### src/rtl/trackball_pkg.sv
// Shared constants, types and helpers for the PS/2-mouse to quadrature trackball bridge.
package trackball_pkg;

    localparam int ACC_W_DEF = 12;

    // Bit positions inside the hps_io ps2_mouse word
    localparam int TOG    = 24;
    localparam int DY_MSB = 23;
    localparam int DX_MSB = 15;
    localparam int YS     = 5;
    localparam int XS     = 4;

    typedef logic signed [ACC_W_DEF-1:0] acc_t;

    // Symmetric clamp to [-limit, +limit]
    function automatic int sat(input int value, input int limit);
        int result;
        result = value;
        if (value > limit) begin
            result = limit;
        end else if (value < -limit) begin
            result = -limit;
        end
        return result;
    endfunction

    // One joystick count for an opposing pair: +1, -1, or 0 when both or neither are held
    function automatic logic signed [1:0] joy_step(input logic pos, input logic neg);
        logic signed [1:0] step;
        case ({pos, neg})
            2'b10:   step = 2'sb01;
            2'b01:   step = 2'sb11;
            default: step = 2'sb00;
        endcase
        return step;
    endfunction

endpackage

### src/rtl/trackball_quadrature_quad_axis.sv
// One trackball axis: signed motion accumulator drained one count per tick into a
// clock/direction pair.
module quad_axis
    import trackball_pkg::*;
#(
    parameter int W = ACC_W_DEF
) (
    input  logic                clk_sys,
    input  logic                reset_n,
    input  logic signed [W-1:0] delta_i,
    input  logic signed [1:0]   joy_delta_i,
    input  logic                tick_i,
    output logic signed [W-1:0] acc_o,
    output logic                clk_o,
    output logic                dir_o
);

    localparam int LIMIT = (1 << (W - 1)) - 1;

    logic                  drain_en;
    logic signed [W+1:0]   drain;
    logic signed [W+1:0]   sum;
    logic signed [W-1:0]   acc_next;

    assign drain_en = tick_i && (acc_o != '0);

    // Sum all contributions with two guard bits, then clamp symmetrically
    always_comb begin
        // NOTE: every always_comb output gets a default first so no path can infer a latch.
        drain = '0;
        if (drain_en) begin
            drain = acc_o[W-1] ? (W+2)'(1) : -(W+2)'(1);
        end
        sum      = (W+2)'(acc_o) + (W+2)'(delta_i) + (W+2)'(joy_delta_i) + drain;
        acc_next = W'(sat(int'(sum), LIMIT));
    end

    // Accumulator and the clock/direction pair share one register stage
    always_ff @(posedge clk_sys or negedge reset_n) begin
        if (!reset_n) begin
            // NOTE: state is written with <= so every register samples pre-edge values.
            acc_o <= '0;
            clk_o <= 1'b0;
            dir_o <= 1'b0;
        end else begin
            acc_o <= acc_next;
            if (drain_en) begin
                dir_o <= !acc_o[W-1];
                clk_o <= !clk_o;
            end
        end
    end

endmodule

### src/rtl/trackball_quadrature.sv
// PS/2 mouse packets and joystick emulation to two-axis quadrature trackball signals.
module trackball_quadrature
    import trackball_pkg::*;
#(
    parameter int ACC_W      = ACC_W_DEF,
    parameter int STEP_DIV   = 64,
    parameter int JOY_PERIOD = 6000
) (
    input  logic        clk_sys,
    input  logic        reset_n,
    input  logic [24:0] ps2_mouse,
    input  logic        flip,
    input  logic        joy_en,
    input  logic        joy_l,
    input  logic        joy_r,
    input  logic        joy_u,
    input  logic        joy_d,
    output logic [7:0]  trak_o,
    output logic        busy_o
);

    localparam int PRE_W = $clog2(STEP_DIV);
    localparam int JOY_W = $clog2(JOY_PERIOD);

    logic                    tog_q;
    logic                    armed_q;
    logic                    pkt;
    logic [PRE_W-1:0]        pre_q;
    logic                    tick;
    logic [JOY_W-1:0]        joy_cnt_q;
    logic                    joy_wrap;
    logic signed [ACC_W-1:0] dx_ext;
    logic signed [ACC_W-1:0] dy_ext;
    logic signed [ACC_W-1:0] dx_pkt;
    logic signed [ACC_W-1:0] dy_pkt;
    logic signed [1:0]       jx;
    logic signed [1:0]       jy;
    logic signed [ACC_W-1:0] acc_x;
    logic signed [ACC_W-1:0] acc_y;
    logic                    xclk;
    logic                    xdir;
    logic                    yclk;
    logic                    ydir;
    logic                    unused_ps2;

    assign unused_ps2 = &{1'b0, ps2_mouse[7:6], ps2_mouse[3:0]};

    // The first clock after reset only arms, so a toggle bit already set is not a packet
    assign pkt = armed_q && (ps2_mouse[TOG] != tog_q);

    // Packet toggle tracking and arm flag
    always_ff @(posedge clk_sys or negedge reset_n) begin
        if (!reset_n) begin
            tog_q   <= 1'b0;
            armed_q <= 1'b0;
        end else begin
            tog_q   <= ps2_mouse[TOG];
            armed_q <= 1'b1;
        end
    end

    assign tick = (pre_q == PRE_W'(STEP_DIV - 1));

    // Drain-rate prescaler
    always_ff @(posedge clk_sys or negedge reset_n) begin
        if (!reset_n) begin
            pre_q <= '0;
        end else begin
            pre_q <= tick ? '0 : pre_q + PRE_W'(1);
        end
    end

    assign joy_wrap = joy_en && (joy_cnt_q == JOY_W'(JOY_PERIOD - 1));

    // Joystick repeat timer, parked at zero while joystick emulation is off
    always_ff @(posedge clk_sys or negedge reset_n) begin
        if (!reset_n) begin
            joy_cnt_q <= '0;
        end else if (!joy_en || joy_wrap) begin
            joy_cnt_q <= '0;
        end else begin
            joy_cnt_q <= joy_cnt_q + JOY_W'(1);
        end
    end

    // 9-bit packet deltas, sign-extended and optionally negated for cocktail flip
    assign dx_ext = ACC_W'($signed({ps2_mouse[XS], ps2_mouse[DX_MSB -: 8]}));
    assign dy_ext = ACC_W'($signed({ps2_mouse[YS], ps2_mouse[DY_MSB -: 8]}));

    // Gate the deltas onto the packet strobe and the joystick counts onto the timer wrap
    always_comb begin
        dx_pkt = '0;
        dy_pkt = '0;
        jx     = '0;
        jy     = '0;
        if (pkt) begin
            dx_pkt = flip ? -dx_ext : dx_ext;
            dy_pkt = flip ? -dy_ext : dy_ext;
        end
        if (joy_wrap) begin
            jx = joy_step(joy_r, joy_l);
            jy = joy_step(joy_u, joy_d);
        end
    end

    quad_axis #(.W(ACC_W)) u_axis_x (
        .clk_sys     (clk_sys),
        .reset_n     (reset_n),
        .delta_i     (dx_pkt),
        .joy_delta_i (jx),
        .tick_i      (tick),
        .acc_o       (acc_x),
        .clk_o       (xclk),
        .dir_o       (xdir)
    );

    quad_axis #(.W(ACC_W)) u_axis_y (
        .clk_sys     (clk_sys),
        .reset_n     (reset_n),
        .delta_i     (dy_pkt),
        .joy_delta_i (jy),
        .tick_i      (tick),
        .acc_o       (acc_y),
        .clk_o       (yclk),
        .dir_o       (ydir)
    );

    assign trak_o = {xdir, xdir, xclk, xclk, ydir, ydir, yclk, yclk};
    assign busy_o = (acc_x != '0) || (acc_y != '0);

endmodule

### config.mk
export PLATFORM = ihp-sg13g2
export DESIGN_NAME = trackball_quadrature
export DESIGN_NICKNAME = d
export VERILOG_FILES = /design/src/rtl/trackball_pkg.sv /design/src/rtl/trackball_quadrature_quad_axis.sv /design/src/rtl/trackball_quadrature.sv
export SDC_FILE = /design/constraint.sdc
export NUM_CORES = 1
export LEC_CHECK = 0
export BUFFER_PORTS_ARGS = -buffer_cell sg13g2_buf_2
export CAP_MARGIN = 20
export CELL_PAD_IN_SITES_DETAIL_PLACEMENT = 0
export CELL_PAD_IN_SITES_GLOBAL_PLACEMENT = 1
export CORE_MARGIN = 35
export CORE_UTILIZATION = 49
export CTS_CLUSTER_SIZE = 5
export DETAILED_ROUTE_END_ITERATION = 8
export PLACE_DENSITY = 0.84
export SETUP_SLACK_MARGIN = 0.02
export SYNTH_ARGS = -nofsm -noshare
export SYNTH_HDL_FRONTEND = slang
export SYNTH_SLANG_ARGS = --single-unit
### constraint.sdc
create_clock -name clk_sys -period 3.6 [get_ports clk_sys]
set_input_delay 0.36 -clock clk_sys [delete_from_list [all_inputs] [get_ports clk_sys]]
set_output_delay 0.36 -clock clk_sys [all_outputs]
set_load 0.02 [all_outputs]
# Word-level counts from Yosys, hierarchy flattened
# Index checks and enable logic that the tools add are counted.
# totals
regBits	49
latch_bits	0
mem_bits_rw	0
romBits	0
inputBits	33
memories	0
# classes
add_sub_neg	10
n_mul	0
div_mod_pow	0
magnitude_cmp	4
eq_ne	7
shifts	0
n_mux	18
n_bitwise	0
n_reduce_logical	13
# ops
operator	count
$mux 12	8
$mux 14	4
$add 13x2->14	2
$add 14x14->14	2
$gt 14x12->1 const B	2
$lt 14x12->1 const B	2
$add 12x12->13	2
$neg 9->12	2
$reduce_bool 12->1	2
$add 13x1->13 const B	1
$eq 13x13->1 const B	1
$mux 13	1
$pmux 2 s2	2
$add 6x1->6 const B	1
$eq 6x6->1 const B	1
$mux 6	1
$logic_not 1->1	5
$eq 2x1->1 const B	2
$eq 2x2->1 const B	2
$logic_and 1x1->1	4
$mux 2	2
$logic_or 1x1->1	2
$ne 1x1->1	1

# Depth between registers and ports, before layout
# Gate-level depths: netlist of run 1.
# logic_depth
ltp_word	9
mapped_depth	22
ltp_nobuf	15

# Cells and area by module
# A second synthesis of run 1 with hierarchy kept.
# unflattened
hier_cells	1253
hier_area_um2	15359.2
# by_module_without_submodules
module	instances	cells_per_inst	area_each_um2
quad_axis	2	538	6375.0
trackball_quadrature	1	177	2609.1

# Worst setup path before layout of run 1
# OpenSTA, ideal clock, no wires.
# synth_path
path_type	in2reg
start	in ps2_mouse[17]
end	reg u_axis_y.acc_o[7]
setup_ns	0.121
t_arrival_ns	2.598
required_time_ns	3.479
slack_ns	0.882
path_stages	17
path_cell_list	buf_4 nor4_2 a21oi_1 mux2_1 a21oi_1 or3_1 a221oi_1 a21oi_1 a221oi_1 o21ai_1 o21ai_1 a21o_1 buf_4 nand2_2 buf_4 o21ai_1 nand2_1
# synth_via
elab_chain_cells	9
# synth_lines
element	line_no	text
from (decl)	trackball_quadrature.sv:11	input logic [24:0] ps2_mouse,
$neg 9->12	trackball_quadrature.sv:98	dy_pkt = flip ? -dy_ext : dy_ext;
$mux 12 (*)	trackball_quadrature.sv:98	
$mux 12 (*)	trackball_quadrature.sv:96	if (pkt) begin
$add 12x12->13 (*)	trackball_quadrature_quad_axis.sv:34	sum = (W+2)'(acc_o) + (W+2)'(delta_i) + (W+2)'(joy_delta_i) + drain;
$add 13x2->14 (*)	trackball_quadrature_quad_axis.sv:34	
$add 14x14->14 (*)	trackball_quadrature_quad_axis.sv:34	
$lt 14x12->1	trackball_pkg.sv:21	end else if (value < -limit) begin
$mux 12	trackball_pkg.sv:21	
$mux 12 (*)	trackball_pkg.sv:19	if (value > limit) begin
net u_axis_y.acc_next[7]	trackball_quadrature_quad_axis.sv:23	logic signed [W-1:0] acc_next;
to (signal assigned)	trackball_quadrature_quad_axis.sv:46	acc_o <= acc_next;
to (decl)	trackball_quadrature_quad_axis.sv:13	output logic signed [W-1:0] acc_o,
# Mark *: on every way through the listed nets, which the timed path passes. The rest lies on a longest branch.
# A chain may end at the register's enable or synchronous reset.

# Final worst setup path of run 1
# layout_path
start	reg u_axis_x.acc_o[11]
end	reg u_axis_x.acc_o[7]
# layout_via
elab_chain_cells	7
# layout_lines
element	line_no
from (decl)	trackball_quadrature_quad_axis.sv:13
from (signal assigned)	trackball_quadrature_quad_axis.sv:46
branches (longest 3 deep; another with $add 13x2->14)	-
$add 14x14->14 (*)	trackball_quadrature_quad_axis.sv:34
$lt 14x12->1	trackball_pkg.sv:21
$mux 12	trackball_pkg.sv:21
$mux 12 (*)	trackball_pkg.sv:19
net u_axis_x.acc_next[7]	trackball_quadrature_quad_axis.sv:23
# Mark *: on every way through the listed nets, which the timed path passes.

==> results.md, run 1 <==
* Outcome: finished clean
* Tap Cells at 0
* DR vias/cell at 6.86
* Finished Core Util at 51.9%
* HP Class: reg2reg
* DR vias at 7,271
* Peak supply drop at 3.45 mV
* Die width at 228 µm
* Power density over cell area at 224 mW/mm²
* Port bufs at 35
* Drt first pass iters at 4
* Crit-path cells: nor4_1, nand3_1, buf_1, a221oi_1, nor4_1, nor4_1, xor2_1, o21ai_1, a21o_1, a21oi_2, buf_1, a21oi_1, a21oi_1, a21o_1, inv_4, buf_1, a21o_1, o21ai_1
* Count leader, synth: nor2_1
* Drt initial violations at 422
* Clock root cell: buf_8
* Critical Path Slowest Stage Cell: nor4_1
* Area grow syn2layout at 3.63%
* Min-delay src: u_axis_y.clk_o
* Clk slew on worst S/H paths at 0.03 ns
* Cell count after synthesis at 1,014
* Maximum root-to-sink buffer count at 2
* DR DRC count at 0
* Syn. warnings at 1
* I/O pins at 42
* Skew final at 0.00509 ns
* Syn_area_per_cell at 12.1 µm²
* Cell family with most CP delay: compound AO/OA/AOI/OAI gates
* Top-area cell type share of the netlist area at 19.6%
* Endpoints failing setup at 0
* Switch Pwr at 1.13 mW
* P_int at 1.71 mW
* Die area at 0.0520 mm²
* Wire length per cell at 25.9 µm
* Largest net degree at the start of global routing at 9
* Die extent in y at 228 µm
* Metal2 Routed Length at 13,900 µm
* Final Hold Viols at 0
* Fin crit period at 3.27 ns
* First-pass GRT wire length at 43,400 µm
* Post-synthesis cell type count at 35
* Switch share at 39.7%
* Tot GR Track Use at 6.88%
* Reg2reg start: u_axis_x.acc_o[11]
* # diodes at 0
* Clk Latency, worst-skew pair at 0.18 ns
* DP HPWL at 22,700 µm
* TritonCTS clock tree: built
* Core area at 0.0245 mm²
* Logic pwr share at 50.8%
* Setup TNS at 0 ns
* Synth cell count leaders: 94 x nor2_1, 82 x nand2_1, 81 x xnor2_1, 67 x o21ai_1, 60 x a21oi_1
* Sink Count at 49
* Register area share after synthesis at 19.6%
* Critical path launch point type: register
* CP Class: reg2reg
* Max-cap violations at 0
* WP data required at 3.64 ns
* CTS buffer count at 9
* Largest area contributor in the netlist: dfrbpq_1
* WL final at 27,400 µm
* Post-synth net total at 1,047
* Starting Density at 50.1%
* FF+latch count, synth at 49
* Final Cycle Share at 90.9%
* Lkg Pwr at 780 nW
* Largest cells by area after synthesis: dfrbpq_1 20%, xnor2_1 9.6%, nor2_1 5.6%
* Slew @ Worst Pin at 0.439 ns
* Worst-path maximum fanout at 7
* Overflow after GRT at 0
* FMAX at 0.306 GHz
* Synth Cell Area at 0.0123 mm²
* Total number of H-tree levels at 3
* Routability cong. at 0.495
* Antenna violations before repair at 0
* Max-fanout violation count at 0
* Register share of total power at 37.4%
* Number of global-route vias before repair at 7,028
* Crit path arrival time at 3.31 ns
* WL Metal3 at 12,800 µm
* Relative slew slack at 82.5%
* FP Rows at 41
* Critical Path Max Stage Delay at 0.34 ns
* Share of layout cells above drive strength 1 at 7.08%
* Metal4 routed WL at 802 µm
* Fin nets at 1,088
* RSZ-0062 raised after global routing: yes
* Hold Buf Count CTS at 0
* Critical path capture point type: register
* Crit. Startpoint: u_axis_x.acc_o[11]
* ANT nets after route at 0
* Buf/Inv on CP at 4
* Final slew viol count at 0
* Clk pwr share at 11.8%
* Main synth FF type: dfrbpq_1
## final timing paths
path                                      to  slack (ns)  cells after the start
hold reg to reg               u_axis_y.clk_o        0.29                      1
hold / removal                u_axis_y.clk_o        0.29                      1
min in group asynchronous  u_axis_y.acc_o[5]        0.36                      1
setup reg to reg           u_axis_x.acc_o[7]        0.33                     18
max in group asynchronous  u_axis_x.acc_o[7]        2.50                      4
setup / recovery           u_axis_x.acc_o[7]        0.33                     18
## power groups by stage
stage | clock network, mW | registers (mW) | logic [mW]
3_3_place_gp | 0 | 1.06 | 1.38
3_5_place_dp | 0 | 1.06 | 1.40
2_1_floorplan | 0 | 0.975 | 1.22
5_1_grt | 0.363 | 1.08 | 1.60
6_report | 0.336 | 1.06 | 1.44
4_1_cts | 0.342 | 1.06 | 1.42
## final cells by class
| type | instances | area (µm²) |
|---|---|---|
| inverters | 36 | 207 |
| clock inverters | 7 | 38.1 |
| clock buffers | 9 | 212 |
| tie cells | 1 | 7.26 |
| fillers | 1496 | 11800 |
| flip-flops and latches | 49 | 2400 |
| repair buffers | 123 | 991 |
| multi-input cells | 835 | 8840 |
## repair_timing
| action | in CTS | in global routing |
|---|---|---|
| setup buffers | 0 | 11 |
| resized for setup | 0 | 2 |
| setup endpoints to repair | 0 | 11 |
## per-stage QoR
step	total power, mW	hold slack [ns]	instances	setup WS [ns]	cell area, µm²
3_5_place_dp	2.47	0.286	1033	0.261	12300
2_1_floorplan	2.19	0.266	1014	0.882	12300
4_1_cts	2.82	0.297	1049	0.245	12600
3_3_place_gp	2.45	0.280	1033	0.278	12300
5_1_grt	3.03	0.285	1060	0.0175	12700
6_report	2.84	0.293	1060	0.329	12700
## layer usage
metal   up-vias  track usage, %  share of wire [%]
Metal5        -               0               0.11
Metal4        4         0.00831                2.9
Metal3      168            11.7                 47
Metal2     3368            16.2                 50
Metal1     3731               -                  -
## layout by cell type (no fill, tap or decap), types with 2 or more instances in the layout
| cell | synthesis | final |
|---|---|---|
| nor2_1 | 94 | 94 |
| nand2_1 | 82 | 82 |
| xnor2_1 | 81 | 81 |
| buf_1 | 52 | 80 |
| o21ai_1 | 67 | 67 |
| a21oi_1 | 60 | 60 |
| nand3_1 | 53 | 53 |
| dfrbpq_1 | 49 | 49 |
| nor3_1 | 43 | 42 |
| inv_1 | 34 | 41 |
| buf_2 | 29 | 41 |
| a221oi_1 | 34 | 34 |
| a21o_1 | 33 | 33 |
| nand4_1 | 30 | 30 |
| and2_1 | 28 | 28 |
| nor4_1 | 28 | 27 |
| a22oi_1 | 26 | 26 |
| and3_1 | 23 | 23 |
| or2_1 | 22 | 22 |
| xor2_1 | 20 | 20 |
| nand2b_1 | 18 | 18 |
| or3_1 | 17 | 17 |
| mux2_1 | 13 | 13 |
| or4_1 | 13 | 13 |
| and4_1 | 12 | 12 |
| nand3b_1 | 10 | 10 |
| buf_8 | 0 | 10 |
| nor2b_1 | 9 | 9 |
| nor4_2 | 5 | 6 |
| nor3_2 | 4 | 5 |
| a21oi_2 | 4 | 4 |
| nand2_2 | 4 | 4 |
| inv_4 | 2 | 2 |
| nor2_2 | 2 | 2 |
## worst reg2reg max path, stage delays in order, from the launching register on
cell,delay (ns)
dfrbpq_1,0.26
nor4_1,0.34
nand3_1,0.26
buf_1,0.15
a221oi_1,0.23
nor4_1,0.10
nor4_1,0.30
xor2_1,0.22
o21ai_1,0.13
a21o_1,0.16
a21oi_2,0.09
buf_1,0.18
a21oi_1,0.10
a21oi_1,0.09
a21o_1,0.16
inv_4,0.05
buf_1,0.14
a21o_1,0.15
o21ai_1,0.04
## cell families after synthesis
group | share of synthesized area [%]
AO/OA/AOI/OAI | 19.6
buffers and inverters | 8.34
multiplexers | 1.93
AND/OR/NAND/NOR | 38.5
XOR/XNOR | 12.0
other | 0.0592
flip-flops | 19.6
## sequential cells by signal, indices dropped and copies added, names as in the netlist
signal / flops
u_axis_y.clk_o: 1
u_axis_y.acc_o: 12
joy_cnt_q: 13
u_axis_x.dir_o: 1
u_axis_x.clk_o: 1
u_axis_y.dir_o: 1
armed_q: 1
tog_q: 1
pre_q: 6
u_axis_x.acc_o: 12
(Power assumes the default switching activity.)
==> run 2: changes to the inputs <==
--- a/config.mk
+++ b/config.mk
@@ -5,12 +5,13 @@
 export SDC_FILE = /design/constraint.sdc
 export NUM_CORES = 1
 export LEC_CHECK = 0
+export ABC_AREA = 1
 export BUFFER_PORTS_ARGS = -buffer_cell sg13g2_buf_2
 export CAP_MARGIN = 20
 export CELL_PAD_IN_SITES_DETAIL_PLACEMENT = 0
 export CELL_PAD_IN_SITES_GLOBAL_PLACEMENT = 1
 export CORE_MARGIN = 35
-export CORE_UTILIZATION = 49
+export CORE_UTILIZATION = 47
 export CTS_CLUSTER_SIZE = 5
 export DETAILED_ROUTE_END_ITERATION = 8
 export PLACE_DENSITY = 0.84
==> results.md, run 2 <==
* Fin area at 0.00922 mm²
* Metal4 routed WL at 202 µm
* Simple-Gate Fraction of Synth Area at 43.9%
* Syn. warnings at 1
* Post-cts resize count at 0
* Post-synthesis xor/xnor area fraction at 12.3%
* Main synth FF type: dfrbpq_1
* FP Rows at 35
* WP depth at 31
* Hold path cells at 1
* CTS buffer count at 9
* Post-synth net total at 792
* Maximum root-to-sink buffer count at 2
* DR DRC count at 0
* Wire length per cell at 19.4 µm
* Peak supply drop at 5.95 mV
* Port bufs at 35
* Clk Latency, worst-skew pair at 0.24 ns
* FMAX at 0.316 GHz
* Tap Cells at 0
* DR vias/cell at 5.54
* Largest net degree at the start of global routing at 9
* Clock root cell: buf_4
* Largest register FFs at 13
* Synth Cell Area at 0.00874 mm²
* Die area at 0.0426 mm²
* Top-area cell type share of the netlist area at 27.5%
* Crit path arrival time at 3.30 ns
* Share of layout cells above drive strength 1 at 14.7%
* Cell family with most CP delay: simple AND/OR/NAND/NOR gates
* Largest cells by area after synthesis: dfrbpq_1 27%, nand2_1 12%, xnor2_1 9.6%
* Die extent in y at 206 µm
* Critical Path Most Common Cell: nand2_2
* Max-fanout violation count at 0
* Drt initial violations at 147
* RSZ-0062 raised after global routing: no
* Area after DPL at 0.00903 mm²
* Largest regs: joy_cnt_q (13), u_axis_x.acc_o (12), u_axis_y.acc_o (12)
* Cell count after synthesis at 759
* Critical path launch point type: register
* Critical path capture point type: register
* Dpl cells at 796
* Metal2 Routed Length at 9440 µm
* Slew @ Worst Pin at 0.470 ns
* Mux cell area share after synthesis at 0%
* Reg2reg path depth at 31
* Lkg Pwr at 578 nW
* Buf/Inv on CP at 3
* Max-cap violations at 0
* Power density over cell area at 227 mW/mm²
* Fin crit period at 3.17 ns
* Tot GR Track Use at 4.97%
* Drt first pass iters at 4
* Number of global-route vias before repair at 4,455
* Syn_area_per_cell at 11.5 µm²
* Setup WS pre-CTS at 0.295 ns
* ANT nets after route at 0
* Setup TNS at 0 ns
* CP Class: reg2reg
* I/O pins at 42
* Largest family of logic cells by synthesized area: simple AND/OR/NAND/NOR gates
* Setup crit end: u_axis_y.acc_o[10]
* Leading cell types in the layout, fill and taps excluded: 148 x nand2_1, 90 x inv_1, 82 x nor2_1
* HP Class: in2reg
* Routability cong. at 0.485
* Starting Density at 48.5%
* Synth cell count leaders: 148 x nand2_1, 83 x inv_1, 82 x nor2_1, 60 x nand3_1, 58 x xnor2_1
* Core area at 0.0180 mm²
* Reg2reg start: pre_q[0]
* Antenna violations before repair at 0
* Sink Count at 49
* Skew final at 0.0128 ns
* # diodes at 0
* Register area share after synthesis at 27.5%
* Total number of H-tree levels at 3
* Fin nets at 843
* WP data required at 3.73 ns
* Worst-path maximum fanout at 8
* Relative slew slack at 81.3%
* Final setup margin at 0.432 ns
* Final Hold Viols at 0
* Area grow syn2layout at 5.52%
* DP HPWL at 13,300 µm
* WL Metal3 at 6150 µm
* Overflow after GRT at 0
* Worst r2r dst: u_axis_y.acc_o[10]
* Crit. Startpoint: pre_q[0]
* Final slew viol count at 0
* Layout Cells excl Fill at 815
* Count leader, synth: nand2_1
* Commonest non-fill, non-tap cell in the layout: nand2_1
* Final Cycle Share at 88.0%
* First-pass GRT wire length at 25,400 µm
* Clk slew on worst S/H paths at 0.05 ns
* Largest area contributor in the netlist: dfrbpq_1
* Outcome: finished clean
* TritonCTS clock tree: built
* FF+latch count, synth at 49
* WL final at 15,800 µm
* Die width at 206 µm
* Critical Path Slowest Stage Cell: buf_1
* Largest Register: joy_cnt_q
* Post-synthesis cell type count at 31
* Worst R2R Setup Slack at 0.43 ns
* Critical Path Max Stage Delay at 0.26 ns
* Endpoints failing setup at 0
* DR vias at 4,519
* Compound-gate portion of the synthesized area at 8.68%
[run 2: timing repair]
action                                  in CTS  in global routing
endpoints found under the setup margin       0                 15
hold buffers                                 0                  0
setup buffers                                0                  3
endpoints found under the hold margin        0                  0
[run 2: worst min path at each step]
stage               slack [ns]      endpoint           from
detailed placement        0.27      pre_q[3]       pre_q[3]
CTS                       0.20         tog_q  ps2_mouse[24]
floorplan                 0.26  joy_cnt_q[0]   joy_cnt_q[0]
global placement          0.27  joy_cnt_q[0]   joy_cnt_q[0]
finish                    0.22         tog_q  ps2_mouse[24]
global route              0.19         tog_q  ps2_mouse[24]
[run 2: cell type report]
| cell class | instances | area, µm² |
|---|---|---|
| clock buffer | 9 | 131 |
| clock inverter | 7 | 38.1 |
| sequential | 49 | 2400 |
| tie | 1 | 7.26 |
| multi-input combinational | 603 | 5670 |
| timing repair buffer | 60 | 501 |
| fill | 1140 | 8810 |
| inverter | 86 | 481 |
[run 2: per-layer routing]
layer / GRT usage [%] / part of all wire, % / up-vias
Metal1: - / - / 2515
Metal2: 13.1 / 60 / 1969
Metal3: 7.39 / 39 / 35
Metal4: 0 / 1.3 / 0
Metal5: 0 / 0 / -
[run 2: report_power, final]
part | total, mW | switching (mW) | internal, mW
Clock | 0.232 | 0.134 | 0.0982
Sequential | 1.02 | 0.0840 | 0.935
Combinational | 0.842 | 0.485 | 0.356
Total | 2.09 | 0.703 | 1.39
[run 2: cells by family after synthesis]
group | Yosys count
other | 1
and+or+nand+nor | 447
xor gates and xnor gates | 74
DFF | 49
AOI/OAI and AO/OA | 82
buffers and inverters | 106
[run 2: through the flow]
stage	utilization, %	total power [mW]	hold WS [ns]
after floorplan	-	1.73	0.259
after global placement	50.1	1.84	0.267
after detailed placement	50.1	1.87	0.274
after CTS	51.0	2.10	0.204
after global routing	51.1	2.24	0.193
final	51.1	2.09	0.218
==> run 3: changes to the inputs <==
--- a/config.mk
+++ b/config.mk
@@ -6,14 +6,14 @@
 export NUM_CORES = 1
 export LEC_CHECK = 0
 export ABC_AREA = 1
-export BUFFER_PORTS_ARGS = -buffer_cell sg13g2_buf_2
 export CAP_MARGIN = 20
 export CELL_PAD_IN_SITES_DETAIL_PLACEMENT = 0
 export CELL_PAD_IN_SITES_GLOBAL_PLACEMENT = 1
 export CORE_MARGIN = 35
-export CORE_UTILIZATION = 47
+export CORE_UTILIZATION = 49
 export CTS_CLUSTER_SIZE = 5
 export DETAILED_ROUTE_END_ITERATION = 8
+export DONT_BUFFER_PORTS = 1
 export PLACE_DENSITY = 0.84
 export SETUP_SLACK_MARGIN = 0.02
 export SYNTH_ARGS = -nofsm -noshare
==> results.md, run 3 (synthesis results as in run 2) <==
* Die area at 0.0414 mm²
* Port bufs at 0
* DP HPWL at 12,600 µm
* Metal2 Routed Length at 9290 µm
* I/O pins at 42
* WL Metal3 at 5920 µm
* Final Cycle Share at 90.7%
* Critical path launch point type: register
* Share of layout cells above drive strength 1 at 11.0%
* TritonCTS clock tree: built
* Largest net degree at the start of global routing at 50
* Antenna violations before repair at 0
* Setup TNS at 0 ns
* Endpoints failing setup at 0
* DR vias at 4,439
* Critical Path Most Common Cell: nand2_2
* Drt initial violations at 175
* Die extent in y at 204 µm
* Core area at 0.0171 mm²
* Switch share at 33.4%
* Clk pwr share at 11.4%
* Tap Cells at 0
* Wire length per cell at 19.9 µm
* Largest Register: joy_cnt_q
* CTS buffer count at 9
* Leading cell types in the layout, fill and taps excluded: 148 x nand2_1, 90 x inv_1, 82 x nor2_1
* Hold Buf Count CTS at 0
* Crit path arrival time at 3.38 ns
* RSZ-0062 raised after global routing: no
* Total number of H-tree levels at 3
* ANT nets after route at 0
* Number of fill cells in the layout at 1,061
* Switch Pwr at 0.699 mW
* # diodes at 0
* Routability cong. at 0.463
* FMAX at 0.306 GHz
* Fin crit period at 3.27 ns
* Critical Path Max Stage Delay at 0.26 ns
* Final Hold Viols at 0
* WL final at 15,400 µm
* Die width at 204 µm
* WP data required at 3.72 ns
* Critical Path Slowest Stage Cell: o21ai_1
* Number of global-route vias before repair at 4,264
* Final Power at 2.09 mW
* Skew final at 0.0109 ns
* Largest regs: joy_cnt_q (13), u_axis_x.acc_o (12), u_axis_y.acc_o (12)
* Worst-path maximum fanout at 8
* Cell family with most CP delay: simple AND/OR/NAND/NOR gates
* FP Rows at 34
* Area grow syn2layout at 1.56%
* Largest register FFs at 13
* CP Class: reg2reg
* First-pass GRT wire length at 24,800 µm
* Commonest non-fill, non-tap cell in the layout: nand2_1
* Lkg Pwr at 543 nW
* Clk Latency, worst-skew pair at 0.24 ns
* Critical path capture point type: register
* Buf/Inv on CP at 2
* Overflow after GRT at 0
* Outcome: finished clean
* DR DRC count at 0
* Clock root cell: buf_4
* Peak supply drop at 14.5 mV
* Slew @ Worst Pin at 0.518 ns
* Max-cap violations at 0
* DR vias/cell at 5.72
* P_int at 1.39 mW
* HP Class: in2reg
* Fin nets at 804
* Relative slew slack at 79.3%
* Logic pwr share at 40.0%
* Final slew viol count at 0
* Metal4 routed WL at 230 µm
* Drt first pass iters at 4
* Max-fanout violation count at 0
* Tot GR Track Use at 4.96%
* Register share of total power at 48.6%
* Power density over cell area at 236 mW/mm²
* Clk slew on worst S/H paths at 0.06 ns
* Starting Density at 51.0%
* Sink Count at 49
* Maximum root-to-sink buffer count at 2
-- run 3: cell types whose count changed in the layout (fill, tap and decap cells not counted), sizes merged --
cell / change
buf: -39
-- run 3: path summary, 6_finish.rpt --
kind | end | cells after the start | start | slack (ns)
setup / recovery | u_axis_x.acc_o[9] | 29 | pre_q[0] | 0.33
hold / removal | tog_q | 0 | ps2_mouse[24] | 0.14
setup reg to reg | u_axis_x.acc_o[9] | 29 | pre_q[0] | 0.33
hold reg to reg | pre_q[5] | 2 | pre_q[5] | 0.29
max in group asynchronous | u_axis_x.dir_o | 0 | reset_n | 3.33
min in group asynchronous | u_axis_y.acc_o[11] | 0 | reset_n | 0.23
-- run 3: stage by stage --
stage	hold WS [ns]	util, %	cell area (µm²)	std cells	setup slack, ns
floorplan	0.259	-	8740	759	0.924
global placement	0.270	50.5	8660	754	0.390
detailed placement	0.278	50.5	8660	754	0.322
CTS	0.126	51.5	8830	770	0.349
global route	0.103	51.8	8880	776	0.0444
finish	0.144	51.8	8880	776	0.334
-- run 3: repair_timing --
action / 4_1_cts / 5_1_grt
endpoints found under the hold margin: 0 / 0
gates resized for setup: 0 / 0
endpoints found under the setup margin: 0 / 3
setup buffers: 0 / 6
-- run 3: layer usage --
layer   up-vias  track usage (%)  share of wire (%)
Metal2     1944             13.2                 60
Metal5        -                0                  0
Metal3       47             7.23                 38
Metal4        0                0                1.5
Metal1     2448                -                  -
-- run 3: layout make-up --
cell class                      count  area [µm²]  share of cell area, %
Timing Repair Buffer               21         154                   1.74
Sequential cell                    49        2400                   27.0
Tie cell                            1        7.26                 0.0817
Inverter                           86         481                   5.42
Clock inverter                      7        38.1                  0.429
Clock buffer                        9         131                   1.47
Multi-Input combinational cell    603        5670                   63.8
-- run 3: power groups by stage --
| stage | logic, mW | clock network, mW | registers [mW] |
|---|---|---|---|
| floorplan | 0.729 | 0 | 0.999 |
| global placement | 0.790 | 0 | 1.03 |
| detailed placement | 0.814 | 0 | 1.03 |
| CTS | 0.821 | 0.245 | 1.02 |
| global route | 0.936 | 0.265 | 1.04 |
| finish | 0.837 | 0.238 | 1.02 |
